--- src/rtl/hk_fetch_sequencer_pkg.sv ---
// hk_fetch_sequencer_pkg: shared SHA-256 H/K constants and fetch FSM encoding
package hk_fetch_sequencer_pkg;
  localparam logic HSEL = 1'b0;
  localparam logic KSEL = 1'b1;
  localparam int SHA_NUM_H = 8;
  localparam int SHA_NUM_ROUNDS = 64;
  typedef enum logic [2:0] {
    S_IDLE,
    S_WAIT_MEM,
    S_ISSUE,
    S_WAIT_DATA,
    S_HOLD,
    S_FINISH
  } state_t;
endpackage

--- src/rtl/hk_fetch_sequencer_lat_counter.sv ---
// hk_lat_counter: down-counter timing the memory read latency
module hk_lat_counter (
  input  logic       CLK,
  input  logic       RST,
  input  logic       load,
  input  logic [1:0] load_val,
  input  logic       dec,
  output logic       zero
);
  logic [1:0] cnt;
  always_ff @(posedge CLK) begin
    if (RST) cnt <= '0;
    else if (load) cnt <= load_val;
    else if (dec && cnt != 2'd0) cnt <= cnt - 2'd1;
  end
  assign zero = cnt == 2'd0;
endmodule

--- src/rtl/hk_fetch_sequencer.sv ---
// hk_fetch_sequencer: streams the 8 H words then 64 K constants from H/K memory to the round core
module hk_fetch_sequencer
  import hk_fetch_sequencer_pkg::*;
#(
  parameter int NUM_H      = SHA_NUM_H,
  parameter int NUM_ROUNDS = SHA_NUM_ROUNDS,
  parameter int RD_LAT     = 1
) (
  input  logic        CLK,
  input  logic        RST,
  input  logic        START,
  input  logic        ABORT,
  input  logic        MEM_RDY,
  input  logic [31:0] MEM_DR,
  output logic        HK_SELECTOR,
  output logic [2:0]  H_ADDR,
  output logic [5:0]  K_ADDR,
  output logic        OUT_VALID,
  input  logic        OUT_READY,
  output logic [31:0] OUT_DATA,
  output logic        OUT_IS_K,
  output logic [5:0]  OUT_IDX,
  output logic        BUSY,
  output logic        DONE
);
  state_t state, state_nxt;
  logic [6:0] idx;
  logic is_k, lat_zero, accept, last;
  assign accept = state == S_HOLD && OUT_READY && !ABORT;
  assign last = is_k && idx == 7'(NUM_ROUNDS - 1);
  hk_lat_counter u_lat (
    .CLK(CLK),
    .RST(RST),
    .load(state == S_ISSUE),
    .load_val(2'(RD_LAT - 1)),
    .dec(state == S_WAIT_DATA),
    .zero(lat_zero)
  );
  always_ff @(posedge CLK) begin
    if (RST) state <= S_IDLE;
    else state <= state_nxt;
  end
  always_comb begin
    state_nxt = state;
    case (state)
      S_IDLE:      state_nxt = START ? S_WAIT_MEM : S_IDLE;
      S_WAIT_MEM:  state_nxt = MEM_RDY ? S_ISSUE : S_WAIT_MEM;
      S_ISSUE:     state_nxt = S_WAIT_DATA;
      S_WAIT_DATA: state_nxt = lat_zero ? S_HOLD : S_WAIT_DATA;
      S_HOLD:      state_nxt = OUT_READY ? (last ? S_FINISH : S_ISSUE) : S_HOLD;
      S_FINISH:    state_nxt = S_IDLE;
      default:     state_nxt = S_IDLE;
    endcase
    if (ABORT && state != S_IDLE) state_nxt = S_IDLE;
  end
  always_comb begin
    OUT_VALID = state == S_HOLD;
    BUSY = state != S_IDLE;
    DONE = state == S_FINISH;
  end
  assign OUT_IS_K = is_k;
  assign OUT_IDX = idx[5:0];
  // address and selector only move in ISSUE, so they stay put until the word is accepted
  always_ff @(posedge CLK) begin
    if (RST) begin
      idx <= '0;
      is_k <= 1'b0;
      HK_SELECTOR <= HSEL;
      H_ADDR <= '0;
      K_ADDR <= '0;
      OUT_DATA <= '0;
    end else begin
      if (state == S_IDLE && START) begin
        idx <= '0;
        is_k <= 1'b0;
      end
      if (state == S_ISSUE) begin
        HK_SELECTOR <= is_k ? KSEL : HSEL;
        if (is_k) K_ADDR <= idx[5:0];
        else H_ADDR <= idx[2:0];
      end
      if (state == S_WAIT_DATA && lat_zero) OUT_DATA <= MEM_DR;
      if (accept) begin
        is_k <= is_k || idx == 7'(NUM_H - 1);
        idx <= !is_k && idx == 7'(NUM_H - 1) ? 7'd0 : idx + 7'd1;
      end
    end
  end
endmodule

--- config.mk ---
export PLATFORM = asap7
export DESIGN_NAME = hk_fetch_sequencer
export DESIGN_NICKNAME = d
export VERILOG_FILES = /design/src/rtl/hk_fetch_sequencer_pkg.sv /design/src/rtl/hk_fetch_sequencer_lat_counter.sv /design/src/rtl/hk_fetch_sequencer.sv
export SDC_FILE = /design/constraint.sdc
export NUM_CORES = 1
export LEC_CHECK = 0
export ABC_AREA = 0
export BUFFER_PORTS_ARGS = -buffer_cell BUFx2_ASAP7_75t_R
export CORE_MARGIN = 1
export CORE_UTILIZATION = 52
export CORNER = BC
export DETAILED_ROUTE_END_ITERATION = 10
export HOLD_SLACK_MARGIN = 5.0
export PLACE_DENSITY = 0.89
export RECOVER_POWER = 50
export SETUP_SLACK_MARGIN = 40.0
export SLEW_MARGIN = 40
export SYNTH_ARGS = -nofsm -noshare
export SYNTH_HDL_FRONTEND = slang
export SYNTH_SLANG_ARGS = --single-unit
--- constraint.sdc ---
# times in ps, capacitances in fF
create_clock -name CLK -period 199 [get_ports CLK]
set_input_delay 29.85 -clock CLK [delete_from_list [all_inputs] [get_ports CLK]]
set_output_delay 29.85 -clock CLK [all_outputs]
set_load 5 [all_outputs]
Word level (Yosys, flattened, before mapping):

Cells that the tools add are included.

* register bits after elaboration: 55
* output and inout port bits: 52
* input port bits: 38

* reductions and logical operators: 20
* $add $sub $neg: 2
* bitwise gates (word level): 1
* muxes and demuxes: 12
* equality and inequality tests: 7

Operators by type and width (count)
* 2-to-1 mux 7 bit: 3
* one-hot mux 3 bit (5 select lines): 1
* 2-to-1 mux 3 bit: 3
* logical AND 1 bit: 8
* adder 7 x 1 -> 7 bit, second input constant: 1
* equality test 7 x 3 -> 1 bit, second input constant: 1
* equality test 7 x 6 -> 1 bit, second input constant: 1
* equality test 3 x 2 -> 1 bit, second input constant: 2
* equality test 3 bit, second input constant: 2
* 2-to-1 mux 1 bit: 4
* AND reduction 2 bit: 2
* nonzero test 2 bit: 2
* OR reduction 2 bit: 2
* equality test 3 x 1 -> 1 bit, second input constant: 1
* logical NOT 3 bit: 1
* nonzero test 3 bit: 1
* logical NOT 1 bit: 2
* logical NOT 2 bit: 1
* 2-to-1 mux 2 bit: 1
* subtractor 2 x 1 -> 2 bit, second input constant: 1
* logical OR 1 bit: 1
* inverter 1 bit: 1

Depth between registers and ports, before layout:

Gate-level depths: netlist of the first run.

* depth after elaboration: 5
* mapped depth: 7
* depth with buffers taken out: 5

By module:

A second synthesis of the first run with hierarchy kept.

* cells, all modules: 305
* area, all modules: 37.339 µm²

Modules (own cells, without submodules)
* hk_fetch_sequencer: seq. area each 15.455 µm², area each 35.779 µm², instances 1, cells an instance 293
* hk_lat_counter: seq. area each 0.583 µm², area each 1.560 µm², instances 1, cells an instance 12

Least setup slack after synthesis of the first run:

No wires, ideal clock.

* path type: register to register
* from: reg state[0]
* to: reg K_ADDR[4]
* required time: 183.8 ps
* clock period less this slack: 171.1 ps
* stages on the path, launching flop included: 7
* path slack: 27.9 ps
* arrival: 155.9 ps
* cells stage by stage: DFFHQNx1 > BUFx3 > INVx1 > OR4x1 > BUFx3 > NAND2x1 > OA211x2

* cells in the longest elaborated chain, start to end: 2

Ends and longest elaborated chain
* start: declaration: line hk_fetch_sequencer.sv:26 `state_t state, state_nxt;`
* start signal: assignment: line hk_fetch_sequencer.sv:41 `else state <= state_nxt;`
* equality test 3 x 2 -> 1 bit: line hk_fetch_sequencer.sv:77 `if (state == S_ISSUE) begin`
* AND reduction 2 bit (no source line)
* end signal: assignment: line hk_fetch_sequencer.sv:79 `if (is_k) K_ADDR <= idx[5:0];`
* end: declaration: line hk_fetch_sequencer.sv:17 `output logic [5:0] K_ADDR,`

Every way passes these cells.
A chain may end at the register's enable or synchronous reset.

Worst setup path in the final report of the first run:

* from: reg state[1]
* to: reg idx[5]

* cells in the longest elaborated chain, start to end: 4

Ends and longest elaborated chain
* equality test 3 bit: line hk_fetch_sequencer.sv:29 `assign accept = state == S_HOLD && OUT_READY && !ABORT;`
* logical AND 1 bit (2 in series): line hk_fetch_sequencer.sv:29
* 2-to-1 mux 7 bit or nonzero test 2 bit (tied branches)
* end signal: assignment: line hk_fetch_sequencer.sv:85 `idx <= !is_k && idx == 7'(NUM_H - 1) ? 7'd0 : idx + 7'd1;`
* end: declaration: line hk_fetch_sequencer.sv:27 `logic [6:0] idx;`

Parallel ways exist; a longest one is shown, timed or not.

==> flow_summary_export.csv, run 1 <==
group,metric,value,unit
sta,hold_ws,8.63,ps
synthesis,synth_flop_cell,"DFFHQNx1",
drt,m2_length,326,um
drt,wl,877,um
clocking,cts_tree,"done",
setup_path,worstPathCellList,"BUFx6f > BUFx6f > AND5x1 > AND5x1 > OA21x2",
setup_path,crit_path_end_kind,"flop",
finish,multiInputGateArea,15.8,um2
sta,setup_viol,0,
clocking,h-tree-depth,2,
place,placed_cell_area,43.7,um2
finish,regArea,16.1,um2
finish,drive_gt1_frac,0.544,
sta,hold_viol,0,
setup_path,arrival,226,ps
power_and_ir_drop,ir_worst_vdd,0.00810,V
die,rows,30,
finish,stdcell_count,496,
status,status,"finished clean",
power_and_ir_drop,pwr-share-seq,0.519,
die,fp.dieW,10.4,um
setup_path,rrSetupSlack,8,ps
synthesis,synth.top_cell.area_share,0.440,
grt,grt_max_degree,34,
setup_path,critPathMaxFanout,8,
die,die-area,108,um2
drt,viasPerCell,6.48,
drt,wl_per_cell,1.77,um
clocking,cts_buffers,5,
setup_path,path_buf_inv,2,
clocking,clock-root-buffer,"BUFx2",
grt,globalRouteTotalUtil,0.0949,
job,cap_viol_max_count,0,
synthesis,avgSynthCellArea,0.126,um2
place,dp.cells,424,
drt,drtIter0Drc,46,
clocking,clk_pin_slew,34,ps
setup_path,cp.depth,5,
clocking,cts.sink_count,55,
sta,slew_headroom,0.771,
sta,period_share,0.959,
synthesis,synthArstFlopShare,0,
synthesis,synth_area_leader_cell,"DFFHQNx1",
sta,skew,4.58,ps
drt,drc,0,
synthesis,synth_common_cells,"INVx1 (57), DFFHQNx1 (55), NAND2x1 (44), OA211x2 (42), BUFx2 (14)",
clocking,cts_buffer_depth,2,
power_and_ir_drop,cellInternalPower,0.635,mW
drt,detail-route-antenna-nets,0,
sta,setup_tns,0,ps
grt,grt_pass1_vias,2960,
synthesis,synth_warnings,1,
setup_path,path_class,"flop to flop",
drt,first_pass_iters,4,
power_and_ir_drop,p_clk_frac,0.305,
power_and_ir_drop,p_sw,0.219,mW
finish,final_area,50.7,um2
setup_path,cp.required,234,ps
setup_path,critPathTopFamily,"simple AND/OR/NAND/NOR gates",
sta,rsz0062_at_grt,"true",
synthesis,yosysSeqAreaShare,0.440,
drt,wl_m4,84,um
place,portBuffers,89,
place,place.gp.congestion,0.535,
hold_path,hold_class,"primary input to flop",
power_and_ir_drop,swShare,0.256,
finish,antenna_cells,0,
synthesis,synth.area.top_cells,"DFFHQNx1 (44%), OA211x2 (13%), NAND2x1 (11%)",
synthesis,syn_area,36.5,um2
power_and_ir_drop,comb_power_share,0.176,
synthesis,syn_nets,328,
sta,fin_crit,191,ps
setup_path,slowest_stage,"DFFHQNx1",
synthesis,yosysUniqueCellTypes,28,
clocking,clk_latency,44,ps
synthesis,ys_ff_latch,55,
setup_path,r2r-end,"idx[5]",
grt,grt.overflow.total,0,
grt,grt_pass1_wl,1.35,mm
finish,syn_to_final_growth,38.9,%
finish,num-fill-cells,320,
setup_path,start_kind,"flop",
sta,finalMaxSlewViolations,0,
sta,clock.fmax,5240,MHz
synthesis,synth.most_common_cell,"INVx1",
finish,nNetsFinal,473,
drt,num_vias,3215,
place,dp_slack,15.3,ps
power_and_ir_drop,p_leak,36.5,nW
setup_path,max_stage_delay,56,ps
setup_path,cp-endpoint,"idx[5]",
die,dieHeight,10.4,um
die,start_util,0.541,
sta,tightest_slew,73.4,ps
die,core,67.4,um2
power_and_ir_drop,cellPowerDensity,16900,mW/mm2
setup_path,r2r-start,"state[1]",
sta,setup_ws,8.21,ps
synthesis,synth_cells,290,
place,dp_hpwl,555,um
drt,wl_m3,427,um
setup_path,r2r_cells,5,
setup_path,crit_path_start,"state[1]",
die,ioPinCount,90,
## worst min-delay path, cell delays in order
cell and delay, ps:
BUFx2 13, AO21x1 15, AOI21x1 7
## power groups by stage
stage	combinational, mW	sequential (mW)	clock (mW)
after detailed placement	0.121	0.458	0
after global placement	0.120	0.458	0
after CTS	0.147	0.443	0.260
after floorplan	0.0893	0.456	0
after global routing	0.155	0.444	0.271
final	0.150	0.443	0.261
## layer usage
metal,part of all wire,up-vias,track usage
M1,-,1248,-
M6,0,0,0
M5,0.042,0,0.0333
M7,0,-,0
M2,0.37,1667,0.206
M4,0.096,50,0.0271
M3,0.49,250,0.195
## sequential cells by signal (all words and copies together) (netlist names)
signal,flops
OUT_DATA,32
idx,7
K_ADDR,6
H_ADDR,3
state,3
u_lat.cnt,2
HK_SELECTOR,1
OUT_IS_K,1
## worst min path at each step
stage,end,start,cells past startpoint
after floorplan,u_lat.cnt[1],u_lat.cnt[1],1
after global routing,state[2],OUT_READY,3
final,state[2],OUT_READY,3
after global placement,u_lat.cnt[1],u_lat.cnt[1],1
after detailed placement,u_lat.cnt[1],u_lat.cnt[1],1
after CTS,state[2],OUT_READY,3
## layout make-up
cell class	instances	share of cell area
repair buffers	162	0.262
well taps	60	0.0345
multi-input cells	153	0.312
flip-flops and latches	55	0.317
clock buffers	8	0.0204
inverters	58	0.0535
## metrics by stage
| step | total power [mW] | utilization |
|---|---|---|
| floorplan | 0.546 | - |
| global placement | 0.578 | 0.649 |
| detailed placement | 0.579 | 0.649 |
| CTS | 0.851 | 0.733 |
| global route | 0.870 | 0.752 |
| finish | 0.854 | 0.752 |
## repair_timing
| item | CTS | global route |
|---|---|---|
| pin swaps | 11 | 5 |
| setup buffers | 17 | 10 |
| endpoints found under the setup margin | 55 | 60 |
| hold buffers | 32 | 0 |
| hold endpoints to repair | 32 | 0 |
| gates resized for setup | 21 | 16 |
| gates cloned | 5 | 0 |
## kinds of logic after synthesis
family,count (synthesis),share of synthesized area
compound gates,64,0.205
fa+ha+maj,1,0.00360
buf+inv,82,0.130
flops,55,0.440
simple gates,88,0.222
## layout by cell type (no fill, tap or decap), drive strengths merged
master / instances
NOR2: 6
DFFHQN: 55
AND2: 1
AND5: 2
OR3: 8
NAND3: 1
AO32: 2
AOI211: 2
OA21: 6
AND4: 3
OAI21: 3
OR2: 5
BUF: 170
AOI22: 1
OR4: 6
AO21: 3
OR5: 5
MAJ: 1
AO221: 1
INV: 58
AND3: 7
OA211: 42
AOI21: 4
NAND2: 44
Note: power is estimated with default switching activity, not from simulation.
==> run 2, diff against run 1 <==
--- a/config.mk
+++ b/config.mk
@@ -14,7 +14,7 @@
 export HOLD_SLACK_MARGIN = 5.0
 export PLACE_DENSITY = 0.89
 export RECOVER_POWER = 50
-export SETUP_SLACK_MARGIN = 40.0
+export SETUP_SLACK_MARGIN = 20.0
 export SLEW_MARGIN = 40
 export SYNTH_ARGS = -nofsm -noshare
 export SYNTH_HDL_FRONTEND = slang
==> run 2 against run 1 <==
  * First-iteration DRC count increased by 8.7%
  * Combinational power rose by 11%
  * Sequential power is essentially flat
  * Final area increased by 0.43%
  * Worst setup slack got worse by 3.4 ps
  * Register-to-register slack hardly changed
  * Hold slack got worse by 1.7 ps
  * Non-clock buffer count decreased by 8
  * Clock-buffer cell count shrank 2
  * Power is 0.54% lower
  * Largest cell class is now multi-input gates
  * Highest routed layer unchanged
==> flow_summary_export.csv, run 2 (synthesized netlist as in run 1, its figures left out) <==
group,metric,value,unit
hold_path,holdPathStages,3,
place,dp_slack,16.3,ps
clocking,cts_buffers,5,
grt,grt_pass1_vias,2877,
setup_path,crit_path_start,"state[0]",
sta,fin_crit,194,ps
grt,grt_max_degree,48,
setup_path,path_class,"flop to output port",
clocking,cts.sink_count,55,
power_and_ir_drop,ir_worst_vdd,0.00579,V
finish,nNetsFinal,465,
setup_path,rrSetupSlack,9,ps
clocking,h-tree-depth,2,
finish,largest_reg_flops,32,
setup_path,arrival,164,ps
setup_path,start_kind,"flop",
drt,first_pass_iters,3,
sta,finalMaxSlewViolations,0,
die,die-area,108,um2
finish,regArea,16.1,um2
drt,wl_per_cell,1.78,um
grt,m3_usage,0.170,
hold_path,hp-start,"OUT_READY",
status,status,"finished clean",
sta,tightest_slew,81.8,ps
setup_path,r2r-end,"OUT_DATA[27]",
setup_path,crit_path_end_kind,"output port",
grt,busiest_layer,"M2",
setup_path,r2r-start,"state[1]",
finish,top_register,"OUT_DATA",
die,rows,30,
die,start_util,0.541,
hold_path,hold_class,"primary input to flop",
place,dp_hpwl,506,um
finish,multiInputGateArea,16.7,um2
grt,use_m2,0.205,
place,place.gp.congestion,0.532,
finish,stdcell_count,487,
power_and_ir_drop,cellPowerDensity,16700,mW/mm2
sta,setup_tns,0,ps
finish,syn_to_final_growth,39.5,%
finish,final_area,50.9,um2
die,core,67.4,um2
sta,skew,3.99,ps
finish,num-fill-cells,299,
sta,setup_viol,0,
finish,final_cell_mix,"BUFx2 (128), INVx1 (55), DFFHQNx1 (54)",
die,fp.dieW,10.4,um
clocking,clk_pin_slew,36,ps
die,dieHeight,10.4,um
setup_path,critPathMaxFanout,4,
finish,top_regs,"OUT_DATA x32, idx x7, K_ADDR x6",
setup_path,r2r_cells,6,
drt,detail-route-antenna-nets,0,
job,cap_viol_max_count,0,
finish,drive_gt1_frac,0.560,
place,placed_cell_area,43.1,um2
sta,hold_viol,0,
sta,clock.fmax,5150,MHz
drt,num_vias,3156,
drt,wl,869,um
hold_path,holdPathEnd,"state[2]",
sta,setup_ws,4.82,ps
sta,period_share,0.976,
clocking,clock-root-buffer,"BUFx2",
clocking,cts_buffer_depth,2,
clocking,clk_latency,43,ps
place,dp.cells,421,
die,ioPinCount,90,
grt,use_m4,0.0286,
clocking,cts_tree,"done",
sta,rsz0062_at_grt,"true",
sta,slew_headroom,0.744,
setup_path,cp.required,169,ps
finish,antenna_cells,0,
drt,viasPerCell,6.48,
grt,globalRouteTotalUtil,0.0901,
grt,grt_pass1_wl,1.29,mm
drt,drtIter0Drc,50,
grt,grt.overflow.total,0,
place,portBuffers,89,
drt,drc,0,
finish,final_common_cell,"BUFx2",
power_and_ir_drop,p_leak,36.6,nW
==> run 2: cell types whose count changed in the layout (fill, tap and decap cells not counted), sizes merged <==
cell and change:
BUF -10, INV +1
==> run 2: worst max-delay path, stage by stage (launching register included) <==
cell and delay (ps):
DFFHQNx2 53, BUFx6f 17, NAND2x2 9, OR2x2 20, INVx2 6, BUFx6f 14
==> run 2: worst max path at each step <==
stage	to	slack (ps)
6_report	OUT_VALID	5
5_1_grt	OUT_VALID	-0.5
4_1_cts	BUSY	4
3_5_place_dp	K_ADDR[2]	16
3_3_place_gp	K_ADDR[4]	20
2_1_floorplan	K_ADDR[4]	28
==> run 2: cell type report <==
class,count,share of cell area
Multi-Input combinational cell,153,0.328
Clock buffer,6,0.0158
Tap cell,60,0.0344
Inverter,58,0.0510
Sequential cell,55,0.315
Timing Repair Buffer,154,0.254
Clock inverter,1,0.00143
==> run 2: power by group <==
group / leakage, nW / switching, mW / internal [mW]
clock network: 0.723 / 0.135 / 0.105
logic: 26.8 / 0.0789 / 0.0867
registers: 9.10 / 0.00976 / 0.434
total: 36.6 / 0.224 / 0.625
==> run 2: repair_timing <==
item,in CTS,in global routing
endpoints found under the setup margin,40,42
pin swaps,1,11
cloned,4,5
endpoints found under the hold margin,35,0
gates resized for setup,21,29
hold buffers,33,0
setup buffers,4,13
==> run 2: routing by layer <==
metal	up-vias	wire length (um)
M6	0	0
M7	-	0
M4	51	94
M2	1628	298
M1	1231	-
M3	246	433
M5	0	43
==> run 2: metrics by stage <==
| step | hold slack, ps | util | power, mW |
|---|---|---|---|
| final | 6.91 | 0.755 | 0.849 |
| after global routing | 6.23 | 0.755 | 0.866 |
| after CTS | 6.29 | 0.711 | 0.830 |
| after detailed placement | 41.0 | 0.640 | 0.574 |
| after global placement | 39.8 | 0.640 | 0.573 |
| after floorplan | 38.1 | - | 0.544 |
==> run 3, diff against run 2 <==
--- a/config.mk
+++ b/config.mk
@@ -8,11 +8,12 @@
 export ABC_AREA = 0
 export BUFFER_PORTS_ARGS = -buffer_cell BUFx2_ASAP7_75t_R
 export CORE_MARGIN = 1
-export CORE_UTILIZATION = 52
+export CORE_UTILIZATION = 53
 export CORNER = BC
+export CTS_BUF_LIST = BUFx4_ASAP7_75t_R
 export DETAILED_ROUTE_END_ITERATION = 10
 export HOLD_SLACK_MARGIN = 5.0
-export PLACE_DENSITY = 0.89
+export PLACE_DENSITY = 0.91
 export RECOVER_POWER = 50
 export SETUP_SLACK_MARGIN = 20.0
 export SLEW_MARGIN = 40
==> run 3 against run 2 <==
  * Hold slack worse by 0.54 ps
  * Sequential cell count stayed put
  * Global-route usage hardly changed
  * Highest routed layer unchanged
  * Critical endpoint is now OUT_DATA[5]
  * First-iteration DRC count is 80% higher
  * Worst setup slack better by 6.2 ps
  * Sequential power hardly changed
==> flow_summary_export.csv, run 3 (synthesized netlist as in run 1, its figures left out) <==
group,metric,value,unit
finish,largest_reg_flops,32,
finish,multiInputGateArea,15.8,um2
die,rows,30,
setup_path,r2r_cells,6,
setup_path,path_class,"flop to flop",
power_and_ir_drop,power.total,0.800,mW
finish,final_common_cell,"BUFx2",
setup_path,cp-endpoint,"OUT_DATA[5]",
finish,top_regs,"OUT_DATA x32, idx x7, K_ADDR x6",
hold_path,hold_class,"primary input to flop",
finish,fin_util,0.729,
sta,tightest_slew,75.6,ps
place,placed_cell_area,43.6,um2
power_and_ir_drop,cellPowerDensity,16400,mW/mm2
setup_path,cp.required,235,ps
setup_path,max_stage_delay,54,ps
grt,grt_pass1_vias,2842,
setup_path,cp.depth,6,
sta,fin_crit,188,ps
setup_path,crit_path_start,"state[0]",
place,place.gp.congestion,0.517,
clocking,cts_buffer_depth,2,
die,fp.dieW,10.3,um
drt,wl,827,um
die,ioPinCount,90,
setup_path,crit_path_end_kind,"flop",
finish,drive_gt1_frac,0.514,
clocking,cts_buffers,5,
finish,top_register,"OUT_DATA",
die,core,66.9,um2
setup_path,r2r-start,"state[0]",
place,dp_hpwl,546,um
grt,grt_pass1_wl,1.29,mm
job,cap_viol_max_count,0,
sta,period_share,0.945,
finish,syn_to_final_growth,33.7,%
setup_path,critPathMaxFanout,12,
sta,clock.fmax,5320,MHz
hold_path,holdPathStages,3,
drt,viasPerCell,6.40,
status,status,"finished clean",
sta,hold_viol,0,
setup_path,arrival,224,ps
drt,first_pass_iters,3,
grt,globalRouteTotalUtil,0.0898,
setup_path,start_kind,"flop",
finish,antenna_cells,0,
setup_path,path_buf_inv,3,
sta,slew_headroom,0.764,
setup_path,worstPathCellList,"BUFx2 > OR4x2 > BUFx6f > BUFx12f > NAND2x1 > OA211x2",
place,portBuffers,89,
finish,num-fill-cells,312,
setup_path,critPathTopFamily,"buffers and inverters",
finish,nNetsFinal,459,
sta,setup_tns,0,ps
power_and_ir_drop,ir_worst_vdd,0.00583,V
sta,rsz0062_at_grt,"true",
sta,skew,3.01,ps
clocking,clk_latency,44,ps
grt,grt_max_degree,26,
die,dieHeight,10.3,um
die,die-area,106,um2
sta,setup_viol,0,
setup_path,r2r-end,"OUT_DATA[5]",
sta,hold_ws,6.37,ps
power_and_ir_drop,p_leak,33.4,nW
setup_path,slowest_stage,"DFFHQNx2",
clocking,cts.sink_count,55,
setup_path,rrSetupSlack,11,ps
drt,detail-route-antenna-nets,0,
clocking,h-tree-depth,2,
clocking,cts_tree,"done",
clocking,clock-root-buffer,"BUFx4",
grt,grt.overflow.total,0,
drt,drc,0,
drt,wl_per_cell,1.72,um
finish,regArea,16.1,um2
finish,final_area,48.8,um2
drt,drtIter0Drc,90,
clocking,clk_pin_slew,23,ps
finish,final_cell_mix,"BUFx2 (123), INVx1 (56), DFFHQNx1 (53)",
sta,finalMaxSlewViolations,0,
drt,num_vias,3087,
die,start_util,0.545,
==> run 3: changes by cell type in the layout (fill, tap and decap cells not counted), sizes merged <==
cell	change
BUF	-7
INV	+2
==> run 3: power breakdown <==
group,internal [mW],switching (mW),total (mW)
combinational,0.0786,0.0748,0.153
sequential,0.433,0.00952,0.442
clock,0.0693,0.135,0.205
total,0.580,0.220,0.800
==> run 3: tightest hold or removal path, stage by stage <==
cell	delay (ps)
BUFx2	13
AO21x1	14
AOI21x1	7
==> run 3: how the worst min path moves through the flow <==
stage	startpoint	end	slack (ps)
floorplan	u_lat.cnt[1]	u_lat.cnt[1]	38
global placement	u_lat.cnt[1]	u_lat.cnt[1]	39
detailed placement	u_lat.cnt[1]	u_lat.cnt[1]	40
CTS	OUT_READY	state[2]	6
global route	OUT_READY	state[2]	6
finish	OUT_READY	state[2]	6
==> run 3: metrics by stage <==
step | instances | worst slack (ps)
CTS | 469 | 10.1
global placement | 425 | 21.6
global route | 482 | 7.70
floorplan | 290 | 27.9
detailed placement | 425 | 18.7
finish | 482 | 11.0
==> run 3: area by class of cell <==
| cell class | instances | share of cell area |
|---|---|---|
| multi-input cells | 153 | 0.323 |
| well taps | 60 | 0.0359 |
| flip-flops and latches | 55 | 0.329 |
| clock buffers | 5 | 0.0105 |
| inverters | 58 | 0.0532 |
| clock inverters | 3 | 0.00478 |
| repair buffers | 148 | 0.243 |
==> run 3: metal layers <==
metal  global-route usage  vias up  wire length, um
M1                      -     1220                -
M2                  0.198     1567              296
M3                  0.179      246              401
M4                 0.0284       54               90
M5                 0.0315        0               38
M6                      0        0                0
M7                      0        -                0
==> run 3: timing repair <==
item                                   in CTS  in global routing
setup buffers                               4                  9
hold buffers                               32                  0
endpoints found under the hold margin      32                  0
setup endpoints to repair                   3                 32
gates resized for setup                     6                 11
pin swaps                                   1                  3
gates cloned                                0                  4
